[src/rtl/vga_scan_gen_if.sv]
// Canvas coordinate and VGA timing bus between vga_scan_gen and the sprite modules.
// frame_count exists only when FRAME_COUNT_EN is defined.
interface vga_scan_gen_if;
    logic       pixel_tick;
    logic [9:0] x;
    logic [9:0] y;
    logic       hsync;
    logic       vsync;
    logic       active;
    logic       frame_start;
`ifdef FRAME_COUNT_EN
    logic [7:0] frame_count;
`endif

    modport master (
        output pixel_tick, x, y, hsync, vsync, active, frame_start
`ifdef FRAME_COUNT_EN
        , frame_count
`endif
    );

    modport slave (
        input pixel_tick, x, y, hsync, vsync, active, frame_start
`ifdef FRAME_COUNT_EN
        , frame_count
`endif
    );
endinterface

[src/rtl/vga_scan_gen.sv]
// 640x480@60 VGA scan generator driving the 160x120 canvas bus (x, y) with sync/active
// delayed to match registered sprite outputs. Optional feature macro: FRAME_COUNT_EN.
module vga_scan_gen #(
    parameter int CLK_DIV     = 4,
    parameter int H_VISIBLE   = 640,
    parameter int H_FRONT     = 16,
    parameter int H_SYNC      = 96,
    parameter int H_BACK      = 48,
    parameter int V_VISIBLE   = 480,
    parameter int V_FRONT     = 10,
    parameter int V_SYNC      = 2,
    parameter int V_BACK      = 33,
    parameter int SCALE_SHIFT = 2,
    parameter int PIPE_DELAY  = 1
) (
    input  logic            clk,
    input  logic            rst,
    vga_scan_gen_if.master  bus
);

    localparam int H_TOTAL  = H_VISIBLE + H_FRONT + H_SYNC + H_BACK;
    localparam int V_TOTAL  = V_VISIBLE + V_FRONT + V_SYNC + V_BACK;
    localparam int HS_START = H_VISIBLE + H_FRONT;
    localparam int HS_END   = HS_START + H_SYNC;
    localparam int VS_START = V_VISIBLE + V_FRONT;
    localparam int VS_END   = VS_START + V_SYNC;
    localparam int DIV_W    = $clog2(CLK_DIV);

    logic [DIV_W-1:0] r_div;
    logic [9:0]       r_hcount;
    logic [9:0]       r_vcount;
    logic             r_tick;
    logic             r_frame_start;

    logic w_adv;
    logic w_h_wrap;
    logic w_v_wrap;
    logic w_active_raw;
    logic w_hsync_raw;
    logic w_vsync_raw;

    assign w_adv    = (r_div == DIV_W'(CLK_DIV - 1));
    assign w_h_wrap = (r_hcount == 10'(H_TOTAL - 1));
    assign w_v_wrap = (r_vcount == 10'(V_TOTAL - 1));

    always_ff @(posedge clk or posedge rst) begin
        if (rst) begin
            r_div         <= '0;
            r_hcount      <= '0;
            r_vcount      <= '0;
            r_tick        <= 1'b0;
            r_frame_start <= 1'b0;
        end else begin
            r_div         <= w_adv ? '0 : r_div + DIV_W'(1);
            r_tick        <= w_adv;
            // Pulse lands in the same clk the counters first read (0,0).
            r_frame_start <= w_adv && w_h_wrap && w_v_wrap;
            if (w_adv) begin
                if (w_h_wrap) begin
                    r_hcount <= '0;
                    r_vcount <= w_v_wrap ? '0 : r_vcount + 10'd1;
                end else begin
                    r_hcount <= r_hcount + 10'd1;
                end
            end
        end
    end

    assign w_active_raw = (r_hcount < 10'(H_VISIBLE)) && (r_vcount < 10'(V_VISIBLE));
    assign w_hsync_raw  = !((r_hcount >= 10'(HS_START)) && (r_hcount < 10'(HS_END)));
    assign w_vsync_raw  = !((r_vcount >= 10'(VS_START)) && (r_vcount < 10'(VS_END)));

    generate
        if (PIPE_DELAY == 0) begin : g_no_delay
            assign bus.hsync  = w_hsync_raw;
            assign bus.vsync  = w_vsync_raw;
            assign bus.active = w_active_raw;
        end else begin : g_delay
            logic [PIPE_DELAY-1:0] r_hs_dly;
            logic [PIPE_DELAY-1:0] r_vs_dly;
            logic [PIPE_DELAY-1:0] r_act_dly;

            // Free-running shift, not gated by the pixel tick.
            always_ff @(posedge clk or posedge rst) begin
                if (rst) begin
                    r_hs_dly  <= '1;
                    r_vs_dly  <= '1;
                    r_act_dly <= '0;
                end else begin
                    r_hs_dly[0]  <= w_hsync_raw;
                    r_vs_dly[0]  <= w_vsync_raw;
                    r_act_dly[0] <= w_active_raw;
                    for (int i = 1; i < PIPE_DELAY; i++) begin
                        r_hs_dly[i]  <= r_hs_dly[i-1];
                        r_vs_dly[i]  <= r_vs_dly[i-1];
                        r_act_dly[i] <= r_act_dly[i-1];
                    end
                end
            end

            assign bus.hsync  = r_hs_dly[PIPE_DELAY-1];
            assign bus.vsync  = r_vs_dly[PIPE_DELAY-1];
            assign bus.active = r_act_dly[PIPE_DELAY-1];
        end
    endgenerate

`ifdef FRAME_COUNT_EN
    logic [7:0] r_frame_count;

    always_ff @(posedge clk or posedge rst) begin
        if (rst) begin
            r_frame_count <= '0;
        end else if (w_adv && w_h_wrap && w_v_wrap) begin
            r_frame_count <= r_frame_count + 8'd1;
        end
    end

    assign bus.frame_count = r_frame_count;
`endif

    assign bus.pixel_tick  = r_tick;
    assign bus.frame_start = r_frame_start;
    assign bus.x           = r_hcount >> SCALE_SHIFT;
    assign bus.y           = r_vcount >> SCALE_SHIFT;

endmodule

[src/flat_wrapper.sv]
// flat-port wrapper written by rule: the top's interface ports become plain ports
module vga_scan_gen_flat 
#(
    parameter int CLK_DIV     = 4,
    parameter int H_VISIBLE   = 640,
    parameter int H_FRONT     = 16,
    parameter int H_SYNC      = 96,
    parameter int H_BACK      = 48,
    parameter int V_VISIBLE   = 480,
    parameter int V_FRONT     = 10,
    parameter int V_SYNC      = 2,
    parameter int V_BACK      = 33,
    parameter int SCALE_SHIFT = 2,
    parameter int PIPE_DELAY  = 1
)
  (clk, rst, bus_pixel_tick, bus_x, bus_y, bus_hsync, bus_vsync, bus_active, bus_frame_start);
  vga_scan_gen_if bus_i ();
  input  logic clk;
  input  logic rst;
  output wire logic [$bits(bus_i.pixel_tick)-1:0] bus_pixel_tick;
  output wire logic [$bits(bus_i.x)-1:0] bus_x;
  output wire logic [$bits(bus_i.y)-1:0] bus_y;
  output wire logic [$bits(bus_i.hsync)-1:0] bus_hsync;
  output wire logic [$bits(bus_i.vsync)-1:0] bus_vsync;
  output wire logic [$bits(bus_i.active)-1:0] bus_active;
  output wire logic [$bits(bus_i.frame_start)-1:0] bus_frame_start;
  assign bus_pixel_tick = bus_i.pixel_tick;
  assign bus_x = bus_i.x;
  assign bus_y = bus_i.y;
  assign bus_hsync = bus_i.hsync;
  assign bus_vsync = bus_i.vsync;
  assign bus_active = bus_i.active;
  assign bus_frame_start = bus_i.frame_start;
  vga_scan_gen #(.CLK_DIV(CLK_DIV), .H_VISIBLE(H_VISIBLE), .H_FRONT(H_FRONT), .H_SYNC(H_SYNC), .H_BACK(H_BACK), .V_VISIBLE(V_VISIBLE), .V_FRONT(V_FRONT), .V_SYNC(V_SYNC), .V_BACK(V_BACK), .SCALE_SHIFT(SCALE_SHIFT), .PIPE_DELAY(PIPE_DELAY)) u_core (.clk(clk), .rst(rst), .bus(bus_i));
endmodule
[config.mk]
export PLATFORM = asap7
export DESIGN_NAME = vga_scan_gen_flat
export DESIGN_NICKNAME = d
export VERILOG_FILES = /design/src/rtl/vga_scan_gen_if.sv /design/src/rtl/vga_scan_gen.sv /design/src/flat_wrapper.sv
export SDC_FILE = /design/constraint.sdc
export NUM_CORES = 1
export LEC_CHECK = 0
export BUFFER_PORTS_ARGS = -buffer_cell BUFx2_ASAP7_75t_R
export CAP_MARGIN = 20
export CORE_MARGIN = 0.75
export CORE_UTILIZATION = 50
export CORNER = TC
export DETAILED_ROUTE_END_ITERATION = 16
export GPL_TIMING_DRIVEN = 1
export PLACE_DENSITY = 0.8
export SLEW_MARGIN = 30
export SYNTH_ARGS = -nofsm -noshare
export SYNTH_HDL_FRONTEND = slang
export SYNTH_SLANG_ARGS = --single-unit
export TNS_END_PERCENT = 50
[constraint.sdc]
# times in ps, capacitances in fF
create_clock -name clk -period 660 [get_ports clk]
set_input_delay 165 -clock clk [delete_from_list [all_inputs] [get_ports clk]]
set_output_delay 165 -clock clk [all_outputs]
set_load 1 [all_outputs]
[asap7_excerpts/config.mk]
# Some lines of asap7/config.mk
# The design's config.mk overrides what is set with ?=.
export DONT_USE_CELLS          = *x1p*_ASAP7* *xp*_ASAP7*
export DONT_USE_CELLS          += SDF* ICG*
export IO_PLACER_H             ?= M4
export IO_PLACER_V             ?= M5
export MIN_ROUTING_LAYER       ?= M2
export MIN_CLK_ROUTING_LAYER   ?= M4
export MAX_ROUTING_LAYER       ?= M7
[asap7_excerpts/tech.lef]
# Some lines of asap7/lef/asap7_tech_1x_201209.lef
LAYER M1
  TYPE ROUTING ;
  DIRECTION VERTICAL ;
  PITCH 0.036 ;
  WIDTH 0.018 ;
END M1
LAYER M2
  TYPE ROUTING ;
  DIRECTION HORIZONTAL ;
  WIDTH 0.018 ;
  PITCH 0.045 0.036 ;
END M2
LAYER M3
  TYPE ROUTING ;
  DIRECTION VERTICAL ;
  PITCH 0.036 ;
  WIDTH 0.018 ;
END M3
LAYER M4
  TYPE ROUTING ;
  DIRECTION HORIZONTAL ;
  PITCH 0.048 ;
  WIDTH 0.024 ;
END M4
LAYER M5
  TYPE ROUTING ;
  DIRECTION VERTICAL ;
  PITCH 0.048 ;
  WIDTH 0.024 ;
END M5
LAYER M6
  TYPE ROUTING ;
  DIRECTION HORIZONTAL ;
  PITCH 0.064 ;
  WIDTH 0.032 ;
END M6
LAYER M7
  TYPE ROUTING ;
  DIRECTION VERTICAL ;
  PITCH 0.064 ;
  WIDTH 0.032 ;
  TYPE ROUTING ;
  DIRECTION VERTICAL ;
END M7
# Some lines of asap7/lef/asap7sc7p5t_28_R_1x_220121a.lef
SITE asap7sc7p5t
  CLASS CORE ;
  SIZE 0.054 BY 0.270 ;
END asap7sc7p5t
[asap7_excerpts/setRC.tcl]
# Some lines of asap7/setRC.tcl
# kohm/um and fF/um, for estimates until the routed wires are extracted.
set_layer_rc -layer M2 -resistance 4.62311E-02 -capacitance 1.84542E-01
set_layer_rc -layer M3 -resistance 3.63251E-02 -capacitance 1.53955E-01
set_layer_rc -layer M4 -resistance 2.03083E-02 -capacitance 1.89434E-01
set_layer_rc -layer M5 -resistance 1.93005E-02 -capacitance 1.71593E-01
set_layer_rc -layer M6 -resistance 1.18619E-02 -capacitance 1.76146E-01
set_layer_rc -layer M7 -resistance 1.25311E-02 -capacitance 1.47030E-01
set_wire_rc -signal -resistance 3.23151E-02 -capacitance 1.73323E-01
set_wire_rc -clock -resistance 5.13971E-02 -capacitance 1.44549E-01
[asap7_excerpts/cells.lib]
/* Excerpt of the cell library that the flow read, with its values unchanged. It holds, for a
   selection of cell families, the type with the most total area after synthesis of run 1. It also
   covers part of the worst setup path after synthesis of run 1. Delay tables are given for some
   arcs of that path. Units and nominal conditions, the same in each file, are given once. Other
   cells, attributes and tables are omitted. */
/* asap7/lib/NLDM/asap7sc7p5t_INVBUF_RVT_TT_nldm_220122.lib.gz */
library (asap7sc7p5t_INVBUF_RVT_TT_nldm_211120) {
  delay_model : table_lookup;
  capacitive_load_unit (1,ff);
  leakage_power_unit : "1pW";
  time_unit : "1ps";
  voltage_unit : "1V";
  input_threshold_pct_fall : 50;
  input_threshold_pct_rise : 50;
  nom_temperature : 25;
  nom_voltage : 0.7;
  output_threshold_pct_fall : 50;
  output_threshold_pct_rise : 50;
  slew_lower_threshold_pct_fall : 10;
  slew_lower_threshold_pct_rise : 10;
  slew_upper_threshold_pct_fall : 90;
  slew_upper_threshold_pct_rise : 90;
  operating_conditions (PVT_0P7V_25C) {
    process : 1;
    temperature : 25;
    voltage : 0.7;
  }
  lu_table_template (delay_template_7x7_x1) {
    variable_1 : input_net_transition;
    variable_2 : total_output_net_capacitance;
  }
  cell (BUFx2_ASAP7_75t_R) {
    area : 0.0729;
    leakage_power () {
      value : 136.426;
    }
    pin (Y) {
      direction : output;
      function : "A";
      timing () {
        related_pin : "A";
        timing_sense : positive_unate;
        timing_type : combinational;
        cell_rise (delay_template_7x7_x1) {
          index_1 ("5, 10, 20, 40, 80, 160, 320");
          index_2 ("1.44, 2.88, 5.76, 11.52, 23.04, 46.08, 92.16");
          values ( \
            "17.1391, 20.4947, 26.5415, 38.1179, 60.9729, 106.576, 197.685", \
            "18.9382, 22.2233, 28.3809, 39.8884, 62.7182, 108.327, 199.436", \
            "22.2077, 25.515, 31.5351, 43.0399, 65.9169, 111.526, 202.637", \
            "27.6291, 31.04, 37.1229, 48.6769, 71.4952, 117.088, 208.215", \
            "34.9755, 38.488, 44.615, 56.2311, 79.1033, 124.755, 215.846", \
            "44.65, 48.4698, 54.6971, 66.3408, 89.2373, 135.164, 226.117", \
            "56.8816, 61.3067, 67.9985, 79.7046, 102.412, 148.057, 239.265" \
          );
        }
      }
    }
    pin (A) {
      direction : input;
      capacitance : 0.534279;
    }
  }
  cell (INVx1_ASAP7_75t_R) {
    area : 0.04374;
    leakage_power () {
      value : 51.1588;
    }
    pin (Y) {
      direction : output;
      function : "!A";
      timing () {
        related_pin : "A";
        timing_sense : negative_unate;
        timing_type : combinational;
        cell_rise (delay_template_7x7_x1) {
          index_1 ("5, 10, 20, 40, 80, 160, 320");
          index_2 ("0.72, 1.44, 2.88, 5.76, 11.52, 23.04, 46.08");
          values ( \
            "6.90715, 9.84125, 15.5755, 26.9756, 49.6911, 95.0852, 185.841", \
            "8.69936, 11.6159, 17.3129, 28.738, 51.4415, 96.774, 187.526", \
            "11.5932, 15.2686, 21.1646, 32.4575, 55.0418, 100.506, 191.151", \
            "15.6899, 20.6986, 28.2361, 39.9619, 62.513, 107.798, 198.791", \
            "21.0838, 28.1233, 38.7407, 54.3196, 77.9532, 123.03, 213.516", \
            "28.5652, 38.3047, 53.061, 74.7708, 106.1, 154.007, 243.749", \
            "38.8422, 52.0426, 72.259, 102.852, 146.785, 210.057, 305.864" \
          );
        }
      }
    }
    pin (A) {
      direction : input;
      capacitance : 0.619928;
    }
  }
}
/* asap7/lib/NLDM/asap7sc7p5t_SEQ_RVT_TT_nldm_220123.lib */
library (asap7sc7p5t_SEQ_RVT_TT_nldm_220123) {
  lu_table_template (delay_template_7x7) {
    variable_1 : input_net_transition;
    variable_2 : total_output_net_capacitance;
  }
  cell (DFFASRHQNx1_ASAP7_75t_R) {
    area : 0.37908;
    leakage_power () {
      value : 288.555;
    }
    pin (QN) {
      direction : output;
      function : "IQN";
      timing () {
        related_pin : "CLK";
        timing_sense : non_unate;
        timing_type : rising_edge;
        cell_fall (delay_template_7x7) {
          index_1 ("5, 10, 20, 40, 80, 160, 320");
          index_2 ("0.72, 1.44, 2.88, 5.76, 11.52, 23.04, 46.08");
          values ( \
            "52.3163, 58.133, 67.2161, 80.6453, 102.26, 141.037, 216.121", \
            "54.0278, 59.8579, 68.9454, 82.3745, 103.994, 142.767, 217.848", \
            "57.3852, 63.2169, 72.3062, 85.7377, 107.359, 146.133, 221.215", \
            "63.0432, 68.8819, 77.9739, 91.4094, 113.046, 151.79, 226.828", \
            "71.2421, 77.1001, 86.1947, 99.6339, 121.274, 160.028, 235.072", \
            "82.509, 88.3227, 97.4044, 110.844, 132.466, 171.227, 246.26", \
            "97.6352, 103.419, 112.47, 125.896, 147.549, 186.348, 261.403" \
          );
        }
      }
    }
    pin (CLK) {
      direction : input;
      capacitance : 0.462899;
    }
    pin (D) {
      direction : input;
      capacitance : 0.561679;
    }
    pin (RESETN) {
      direction : input;
      capacitance : 0.73979;
    }
    pin (SETN) {
      direction : input;
      capacitance : 1.07945;
    }
    ff (IQN,IQNN) {
      clear : "!SETN";
      clocked_on : "CLK";
      next_state : "!D";
      preset : "!RESETN";
    }
  }
}
/* asap7/lib/NLDM/asap7sc7p5t_SIMPLE_RVT_TT_nldm_211120.lib.gz */
library (asap7sc7p5t_SIMPLE_RVT_TT_nldm_211120) {
  cell (OR4x1_ASAP7_75t_R) {
    area : 0.10206;
    leakage_power () {
      value : 88.8269;
    }
    pin (Y) {
      direction : output;
      function : "(A) + (B) + (C) + (D)";
    }
    pin (A) {
      direction : input;
      capacitance : 0.596175;
    }
    pin (B) {
      direction : input;
      capacitance : 0.551855;
    }
    pin (C) {
      direction : input;
      capacitance : 0.547777;
    }
    pin (D) {
      direction : input;
      capacitance : 0.567232;
    }
  }
  cell (XNOR2x2_ASAP7_75t_R) {
    area : 0.16038;
    leakage_power () {
      value : 236.537;
    }
    pin (Y) {
      direction : output;
      function : "(A * B) + (!A * !B)";
    }
    pin (A) {
      direction : input;
      capacitance : 0.972655;
    }
    pin (B) {
      direction : input;
      capacitance : 0.940348;
    }
  }
}
## The excerpt's cells in the synthesized netlist of run 1

Cells by type:

| cell type | count | area of all instances (µm²) |
|---|---|---|
| DFFASRHQNx1 | 27 | 10.235 |
| BUFx2 | 21 | 1.531 |
| XNOR2x2 | 7 | 1.123 |
| INVx1 | 25 | 1.094 |
| OR4x1 | 8 | 0.816 |
| types not in the excerpt (24) | 60 | 6.736 |
| all cells | 148 | 21.535 |

## Worst setup path after synthesis of run 1, arc by arc

Ideal clock, no wire load.

| start of the path | value |
|---|---|
| kind | register -> output |
| launch clock arrival | 0.0 ps |

Arcs:

| cell type | timing arc | transitions | input transition (ps) | fanout | load (fF) | cell delay (ps) |
|---|---|---|---|---|---|---|
| DFFASRHQNx1 | CLK->QN | rise->fall | 0.0 | 6 | 3.23 | 67.1 |
| INVx1 | A->Y | fall->rise | 40.4 | 3 | 2.48 | 26.2 |
| BUFx2 | A->Y | rise->rise | 31.1 | 1 | 1.00 | 24.2 |

| end of the path | value |
|---|---|
| data arrival time | 117.5 ps |
| required time | 495.0 ps |
| path slack | 377.5 ps |

==> metrics.cfg, run 1 <==
[routing]
wire_per_inst_um = 1.40
num_vias = 1312
ant_nets = 0
drt_iter0_drc = 33
routed_via_density = 5.73
wl_um = 321
drc = 0
dr.pass1.iters = 2

[timing]
holdWs_ps = 56.8
rsz0062_at_grt = false
fin_crit_ps = 353
tightest_slew_ps = 97.6
worst_clock_skew_ps = 5.13
fmax_mhz = 2830
hold_viol = 0
final.period_utilization = 0.535
fin_ws_ps = 307
max_slew_margin = 0.695
setup_tns_ps = 0
setup_violations = 0
slew_violations = 0

[global_route]
grt_pass1_wl_um = 558
first_global_vias = 1314
overflow = 0
grt_max_degree = 15
grt.total_usage = 0.0648

[floorplan]
fp.dieH_um = 8.06
io_pins = 27
dieArea_sq_um = 65.0
core_sq_um = 42.3
die-width_um = 8.06
initial_utilization = 0.509
rows = 24

[cells_and_area]
nets = 184
area_growth_pct = 13.9
final_layout_size_suffix_gt1_frac = 0.265
diodes = 0
final_core_util = 0.580

[synthesis]
ys.warnings.count = 1
ys_seq_elements = 27
syn_inst = 148
ys_seq_area_frac = 0.475
syn_avg_cell_area_sq_um = 0.146
synthesis.area_sq_um = 21.5
synth_cell_type_count = 29

[placed_design]
place_ws_ps = 358
dp_hpwl_um = 261
portBuffers = 22
place.gp.congestion = 0.498

[clocking]
path_clk_slew_ps = 42
cts_root_buf = BUFx2
cts_resized = 0
cts_buffers = 3
cts_hold_buf = 0
cts.sinks = 27
post-cts-setup-buffer-count = 0
insertion_delay_ps = 49
clk_path_buf_depth = 2
cts_tree = built
h-tree-depth = 1

[hold_path]
holdPathEnd = u_core.r_div[0]
hold_class = reg2reg
min_from = u_core.r_div[0]
min_delay_path_depth = 0

[setup_path]
worstSetupStartpoint = u_core.r_hcount[7]
end_kind = output pin
startpoint_type = flip-flop
reg2reg_slack_ps = 359
reg2reg_to = u_core.r_vcount[7]
rr_worst_depth = 4
reg2reg_from = u_core.r_div[0]
worstSetupPathType = reg2out
path_max_fanout = 6
crit_arrival_ps = 188
crit_required_ps = 495

[pwr]
power.leakage_nw = 17.9
peakVddDrop_uv = 909
p_per_area_nw_per_um2 = 2100
power_mw = 0.0514

[flow_run]
cap_viol_max_count = 0

[run_status]
status = finished, final reports clean

## Yosys cell counts, drive strengths merged
cell | instances | area (sq um)
AND2 | 3 | 0.262
AND3 | 6 | 0.539
AND4 | 2 | 0.204
AND5 | 3 | 0.350
AO21 | 3 | 0.262
AO31 | 2 | 0.467
AOI211 | 1 | 0.175
BUF | 24 | 1.85
DFFASRHQN | 27 | 10.2
INV | 26 | 1.15
NAND3 | 1 | 0.160
NOR2 | 6 | 0.525
NOR3 | 1 | 0.160
OA21 | 2 | 0.204
OA31 | 1 | 0.219
OAI21 | 1 | 0.117
OR2 | 1 | 0.0875
OR3 | 8 | 0.700
OR4 | 8 | 0.816
OR5 | 7 | 0.816
TIEHI | 1 | 0.0437
TIELO | 1 | 0.0437
XNOR2 | 11 | 1.82
XOR2 | 2 | 0.321
## power breakdown
part,switching [mW],internal [mW]
Clock,0.0132,0.00621
Combinational,0.00234,0.000508
Sequential,0,0.0292
## state kept, by name (all words and copies together), names as in the netlist
signal	cells
u_core.r_hcount	10
u_core.r_vcount	10
u_core.r_div	2
u_core.bus.active	1
u_core.bus.frame_start	1
u_core.bus.hsync	1
u_core.bus.pixel_tick	1
u_core.bus.vsync	1
## logic make-up after synthesis
logic type                count (synthesis)  synth area share
other                                     2           0.00406
xor gates and xnor gates                 13            0.0995
buffers and inverters                    50             0.139
DFF                                      27             0.475
and+or+nand+nor                          46             0.215
AOI/OAI and AO/OA                        10            0.0670
## worst max path at each step
stage,to,cells past startpoint
after floorplan,bus_x[5],2
after global placement,u_core.bus.vsync,2
after detailed placement,u_core.r_vcount[7],4
after CTS,bus_y[0],2
after global routing,bus_y[0],2
final,bus_x[5],2
## critical path, cell delays in order (launching register included)
cell         delay, ps
DFFASRHQNx1         83
INVx1               29
BUFx2               26
## final cells by class
| cell class | count | area [sq um] |
|---|---|---|
| clock buffers | 4 | 0.292 |
| fillers | 236 | 17.8 |
| inverters | 26 | 1.15 |
| multi-input cells | 69 | 8.21 |
| flip-flops and latches | 27 | 10.2 |
| well taps | 48 | 1.40 |
| tie cells | 31 | 1.36 |
| repair buffers | 24 | 1.90 |
## metrics by stage
stage	instance area (sq um)	instances
3_5_place_dp	24.2	225
6_report	24.5	229
3_3_place_gp	24.0	223
4_1_cts	24.5	229
5_1_grt	24.5	229
2_1_floorplan	22.8	177
## cell usage in the layout (no fill, tap or decap), drive strengths merged, types with 4 or more instances in the layout
master / instances
OR4: 8
TIEHI: 27
XNOR2: 11
TIELO: 4
OR5: 7
DFFASRHQN: 27
NOR2: 6
AND3: 6
BUF: 28
OR3: 8
INV: 26
## routing by layer
layer | track usage | vias to the layer above | wire, um
M7 | 0 | - | 0
M6 | 0 | 0 | 0
M5 | 0.0193 | 0 | 11
M4 | 0.0164 | 19 | 18
M3 | 0.149 | 65 | 178
M2 | 0.127 | 730 | 113
M1 | - | 498 | -
No activity file was read; power rests on OpenSTA's default activity.
==> run 2, diff against run 1 <==
==> constraint.sdc (replaced) <==
# times in ps, capacitances in fF
create_clock -name clk -period 330 [get_ports clk]
set_input_delay 82.5 -clock clk [delete_from_list [all_inputs] [get_ports clk]]
set_output_delay 82.5 -clock clk [all_outputs]
set_load 1 [all_outputs]
==> metrics.cfg, run 2 (synthesis results as in run 1) <==
[run_status]
status = finished, final reports clean  ; unchanged

[floorplan]
rows = 24  ; unchanged
initial_utilization = 0.509  ; unchanged
fp.dieH_um = 8.06  ; unchanged
core_sq_um = 42.3  ; unchanged
die-width_um = 8.06  ; unchanged
dieArea_sq_um = 65.0  ; unchanged
io_pins = 27  ; unchanged

[setup_path]
path_delay_family = simple AND/OR/NAND/NOR gates  ; was flip-flops
crit_required_ps = 363  ; was 495 ps
cp_common_cell = OR5x1
path_max_fanout = 11  ; was 6
cp_num_buf_inv = 0  ; was 2
crit_arrival_ps = 329  ; was 188 ps
end_kind = flip-flop  ; was output pin
startpoint_type = flip-flop  ; unchanged
cpMaxStageDelayCell = DFFASRHQNx1  ; unchanged
worstSetupPathType = reg2reg  ; was reg2out
path_cells = OR5x1 -> OR3x1 -> OR5x1 -> XNOR2x1  ; was INVx1 -> BUFx2
critical_path.max_stage_delay_ps = 74  ; was 83 ps

[clocking]
h-tree-depth = 1  ; unchanged
clk_path_buf_depth = 2  ; unchanged
cts_buffers = 3  ; unchanged
cts_hold_buf = 0  ; unchanged
cts_resized = 0  ; unchanged
cts_tree = built  ; unchanged
post-cts-setup-buffer-count = 0  ; unchanged
insertion_delay_ps = 51  ; was 49 ps
cts_root_buf = BUFx2  ; unchanged
path_clk_slew_ps = 44  ; was 42 ps
cts.sinks = 27  ; unchanged

[global_route]
grt_pass1_wl_um = 568  ; was 558 um
first_global_vias = 1303  ; was 1,314
grt.total_usage = 0.0662  ; was 0.0648
grt_max_degree = 15  ; unchanged
overflow = 0  ; unchanged

[routing]
drc = 0  ; unchanged
dr.pass1.iters = 2  ; unchanged
routed_via_density = 5.85  ; was 5.73
num_vias = 1351  ; was 1,312
ant_nets = 0  ; unchanged
wl_um = 330  ; was 321 um
drt_iter0_drc = 22  ; was 33
wire_per_inst_um = 1.43  ; was 1.40 um

[flow_run]
cap_viol_max_count = 0  ; unchanged

[timing]
worst_clock_skew_ps = 5.00  ; was 5.13 ps
setup_tns_ps = 0  ; unchanged
tightest_slew_ps = 109  ; was 97.6 ps
fin_crit_ps = 296
fmax_mhz = 3380
slew_violations = 0  ; unchanged
max_slew_margin = 0.659  ; was 0.695
rsz0062_at_grt = false  ; unchanged
final.period_utilization = 0.897
hold_viol = 0  ; unchanged
setup_violations = 0  ; unchanged

[pwr]
power.leakage_nw = 18.1  ; was 17.9 nW
switchingPower_mw = 0.0323  ; was 0.0155 mW
power_mw = 0.104  ; was 0.0514 mW
clockPowerShare = 0.386  ; was 0.376
power.internal_mw = 0.0715  ; was 0.0359 mW
p_per_area_nw_per_um2 = 4220  ; was 2100 nW/um^2
power_frac_comb = 0.051  ; was 0.056
peakVddDrop_uv = 1420  ; was 909 uV
p_seq_frac = 0.563  ; was 0.568
switching_share = 0.311  ; was 0.301

[cells_and_area]
most-common-layout-cells = 27 x DFFASRHQNx1, 27 x TIEHIx1, 26 x BUFx2  ; unchanged
diodes = 0  ; unchanged
nets = 186  ; was 184
area_growth_pct = 14.2  ; was 13.9%
reg_top3 = u_core.r_hcount: 10 flops, u_core.r_vcount: 10 flops, u_core.r_div: 2 flops  ; unchanged
final_layout_size_suffix_gt1_frac = 0.273  ; was 0.265

[placed_design]
portBuffers = 22  ; unchanged
dp_hpwl_um = 269  ; was 261 um
place.gp.congestion = 0.488  ; was 0.498

[hold_path]
hold_class = in2async  ; was reg2reg

[run 2: cell count changes in the layout (fill, tap and decap cells not counted)]
cell	before	now
BUFx6f	2	0
BUFx3	0	4
[run 2: per-stage QoR]
step	std cells	utilization	hold slack (ps)	setup WS, ps	area, sq um
after floorplan	177	-	55.2	51.2	22.8
after global placement	227	0.574	68.2	40.7	24.3
after detailed placement	227	0.574	68.3	35.6	24.3
after CTS	231	0.581	48.3	34.7	24.6
after global routing	231	0.581	47.3	24.4	24.6
final	231	0.581	47.0	33.9	24.6
[run 2: path summary, 6_finish.rpt]
check | from | end | slack, ps | cells after the start
setup / recovery | u_core.r_hcount[1] | u_core.r_vcount[7] | 34 | 4
hold / removal | rst | u_core.r_hcount[3] | 47 | 2
setup reg to reg | u_core.r_hcount[1] | u_core.r_vcount[7] | 34 | 4
hold reg to reg | u_core.r_vcount[9] | u_core.bus.active | 66 | 1
max in group asynchronous | rst | u_core.r_vcount[1] | 208 | 3
min in group clk | u_core.r_vcount[9] | u_core.bus.active | 66 | 1
[run 2: layout make-up]
class / instances / area, sq um
Inverter: 26 / 1.15
Multi-Input combinational cell: 69 / 8.21
Sequential cell: 27 / 10.2
Fill cell: 219 / 17.7
Timing Repair Buffer: 26 / 1.95
Tie cell: 31 / 1.36
Clock buffer: 4 / 0.292
Tap cell: 48 / 1.40
[run 2: layer usage]
| layer | track usage | wire, um | vias to the layer above |
|---|---|---|---|
| M1 | - | - | 503 |
| M2 | 0.136 | 111 | 758 |
| M3 | 0.145 | 185 | 68 |
| M4 | 0.0183 | 22 | 22 |
| M5 | 0.0206 | 11 | 0 |
| M6 | 0 | 0 | 0 |
| M7 | 0 | 0 | - |
[run 2: worst register-to-register path, stage delays in order, from the launching register on]
cell and delay, ps:
DFFASRHQNx1 74, OR5x1 68, OR3x1 61, OR5x1 61, XNOR2x1 14
[run 2: power by group through the flow]
stage | Sequential, mW | Combinational [mW] | Clock [mW]
2_1_floorplan | 0.0608 | 0.00477 | 0
3_3_place_gp | 0.0608 | 0.00514 | 0
3_5_place_dp | 0.0608 | 0.00518 | 0
4_1_cts | 0.0584 | 0.00518 | 0.0403
5_1_grt | 0.0584 | 0.00583 | 0.0433
6_report | 0.0584 | 0.00530 | 0.0401
==> run 3, diff against run 2 <==
--- a/config.mk
+++ b/config.mk
@@ -13,6 +13,7 @@
 export DETAILED_ROUTE_END_ITERATION = 16
 export GPL_TIMING_DRIVEN = 1
 export PLACE_DENSITY = 0.8
+export SETUP_SLACK_MARGIN = 40.0
 export SLEW_MARGIN = 30
 export SYNTH_ARGS = -nofsm -noshare
 export SYNTH_HDL_FRONTEND = slang
==> metrics.cfg, run 3 (synthesis results as in run 1) <==
[cells_and_area]
area_growth_pct = 14.3  ; was 14.2%
most-common-layout-cells = 27 x DFFASRHQNx1, 27 x TIEHIx1, 26 x BUFx2  ; unchanged
final_cells = 231  ; unchanged
final_layout_size_suffix_gt1_frac = 0.279  ; was 0.273
n_fill_cell = 219  ; unchanged
diodes = 0  ; unchanged
nets = 186  ; unchanged
reg_top3 = u_core.r_hcount: 10 flops, u_core.r_vcount: 10 flops, u_core.r_div: 2 flops  ; unchanged

[pwr]
power.leakage_nw = 18.1  ; about the same
peakVddDrop_uv = 1420  ; about the same
p_per_area_nw_per_um2 = 4220  ; about the same

[routing]
ant_nets = 0  ; unchanged
drc = 0  ; unchanged
routed_via_density = 5.86  ; was 5.85
num_vias = 1353  ; was 1,351
wl_um = 330  ; unchanged
drt_iter0_drc = 23  ; was 22
wire_per_inst_um = 1.43  ; unchanged
dr.pass1.iters = 2  ; unchanged

[clocking]
path_clk_slew_ps = 43  ; was 44 ps
cts_tree = built  ; unchanged
cts_buffers = 3  ; unchanged
cts_root_buf = BUFx2  ; unchanged
h-tree-depth = 1  ; unchanged
cts.sinks = 27  ; unchanged
insertion_delay_ps = 51  ; about the same
post-cts-setup-buffer-count = 0  ; unchanged
clk_path_buf_depth = 2  ; unchanged

[global_route]
first_global_vias = 1306  ; was 1,303
overflow = 0  ; unchanged
grt.total_usage = 0.0664  ; was 0.0662
grt_pass1_wl_um = 569  ; was 568 um
grt_max_degree = 15  ; unchanged

[floorplan]
core_sq_um = 42.3  ; unchanged
die-width_um = 8.06  ; unchanged
initial_utilization = 0.509  ; unchanged
dieArea_sq_um = 65.0  ; unchanged
io_pins = 27  ; unchanged
rows = 24  ; unchanged
fp.dieH_um = 8.06  ; unchanged

[setup_path]
end_kind = flip-flop  ; unchanged
rr_worst_depth = 4  ; unchanged
reg2reg_slack_ps = 39  ; was 34 ps
path_cells = OR5x1 -> NOR3x1 -> AND5x1 -> OA21x2  ; was OR5x1 -> OR3x1 -> OR5x1 -> XNOR2x1
critical_path.max_stage_delay_ps = 81  ; was 74 ps
path_max_fanout = 10  ; was 11
cpMaxStageDelayCell = DFFASRHQNx1  ; unchanged
worstSetupPathType = reg2reg  ; unchanged
reg2reg_to = u_core.r_vcount[3]  ; was u_core.r_vcount[7]
startpoint_type = flip-flop  ; unchanged
crit_arrival_ps = 331  ; was 329 ps
reg2reg_from = u_core.r_div[1]  ; was u_core.r_hcount[1]
crit_required_ps = 370  ; was 363 ps

[timing]
fmax_mhz = 3440  ; was 3380 MHz
worst_clock_skew_ps = 4.84  ; was 5.00 ps
slew_violations = 0  ; unchanged
setup_violations = 0  ; unchanged
fin_crit_ps = 291  ; was 296 ps
hold_viol = 0  ; unchanged
max_slew_margin = 0.660  ; was 0.659
final.period_utilization = 0.881  ; was 0.897
tightest_slew_ps = 109  ; about the same
setup_tns_ps = 0  ; unchanged
rsz0062_at_grt = true  ; was false

[placed_design]
place_inst = 227  ; unchanged
dp_hpwl_um = 269  ; unchanged
portBuffers = 22  ; unchanged
place.gp.congestion = 0.488  ; unchanged

[flow_run]
cap_viol_max_count = 0  ; unchanged

[run_status]
status = finished, final reports clean  ; unchanged

[hold_path]
hold_class = in2async  ; unchanged

## run 3: cell count changes in the layout (fill, tap and decap cells not counted)
cell / change
OR3x1: -1
OR3x2: +1
## run 3: repair_timing
item | 4_1_cts | 5_1_grt
gates resized for setup | 1 | 0
hold buffers | 0 | 0
endpoints found under the setup margin | 1 | 3
## run 3: worst max path at each step
| stage | startpoint | end | slack (ps) | cells after the start |
|---|---|---|---|---|
| after global placement | u_core.r_div[1] | u_core.r_vcount[7] | 41 | 4 |
| final | u_core.r_div[1] | u_core.r_vcount[3] | 39 | 4 |
| after global routing | u_core.r_hcount[1] | u_core.r_vcount[3] | 32 | 4 |
| after floorplan | u_core.r_div[0] | u_core.r_hcount[8] | 51 | 5 |
| after CTS | u_core.r_hcount[1] | u_core.r_vcount[3] | 41 | 4 |
| after detailed placement | u_core.r_div[1] | u_core.r_vcount[7] | 36 | 4 |
## run 3: cell type report
| type | count | area (sq um) | share of cell area |
|---|---|---|---|
| repair buffers | 26 | 1.95 | 0.0794 |
| flip-flops and latches | 27 | 10.2 | 0.416 |
| tie cells | 31 | 1.36 | 0.0551 |
| well taps | 48 | 1.40 | 0.0569 |
| clock buffers | 4 | 0.292 | 0.0118 |
| inverters | 26 | 1.15 | 0.0468 |
| multi-input cells | 69 | 8.22 | 0.334 |
## run 3: routing by layer
layer / track usage / vias to the layer above / wire length (um)
M7: 0 / - / 0
M5: 0.0206 / 0 / 11
M1: - / 503 / -
M6: 0 / 0 / 0
M3: 0.145 / 65 / 184
M2: 0.137 / 765 / 112
M4: 0.0183 / 20 / 21
## run 3: power by group
| part | internal [mW] | leakage [nW] | switching [mW] |
|---|---|---|---|
| registers | 0.0584 | 4.21 | 0 |
| clock network | 0.0124 | 0.273 | 0.0276 |
| logic | 0.000644 | 13.6 | 0.00464 |
## run 3: stage by stage
step           utilization  instance area [sq um]  hold WS, ps  setup WS, ps  power [mW]
2_1_floorplan            -                   22.8         55.2          51.2      0.0655
3_3_place_gp         0.574                   24.3         68.2          40.7      0.0659
3_5_place_dp         0.574                   24.3         68.3          35.6      0.0659
4_1_cts              0.581                   24.6         48.3          41.4       0.104
5_1_grt              0.581                   24.6         47.3          32.2       0.107
6_report             0.581                   24.6         47.0          39.1       0.104
## run 3: worst max-delay path, delay by kind of cell, from the launching register on
family,cells,cell delay [ps]
compound gates,1,23
simple gates,3,174
flops,1,81
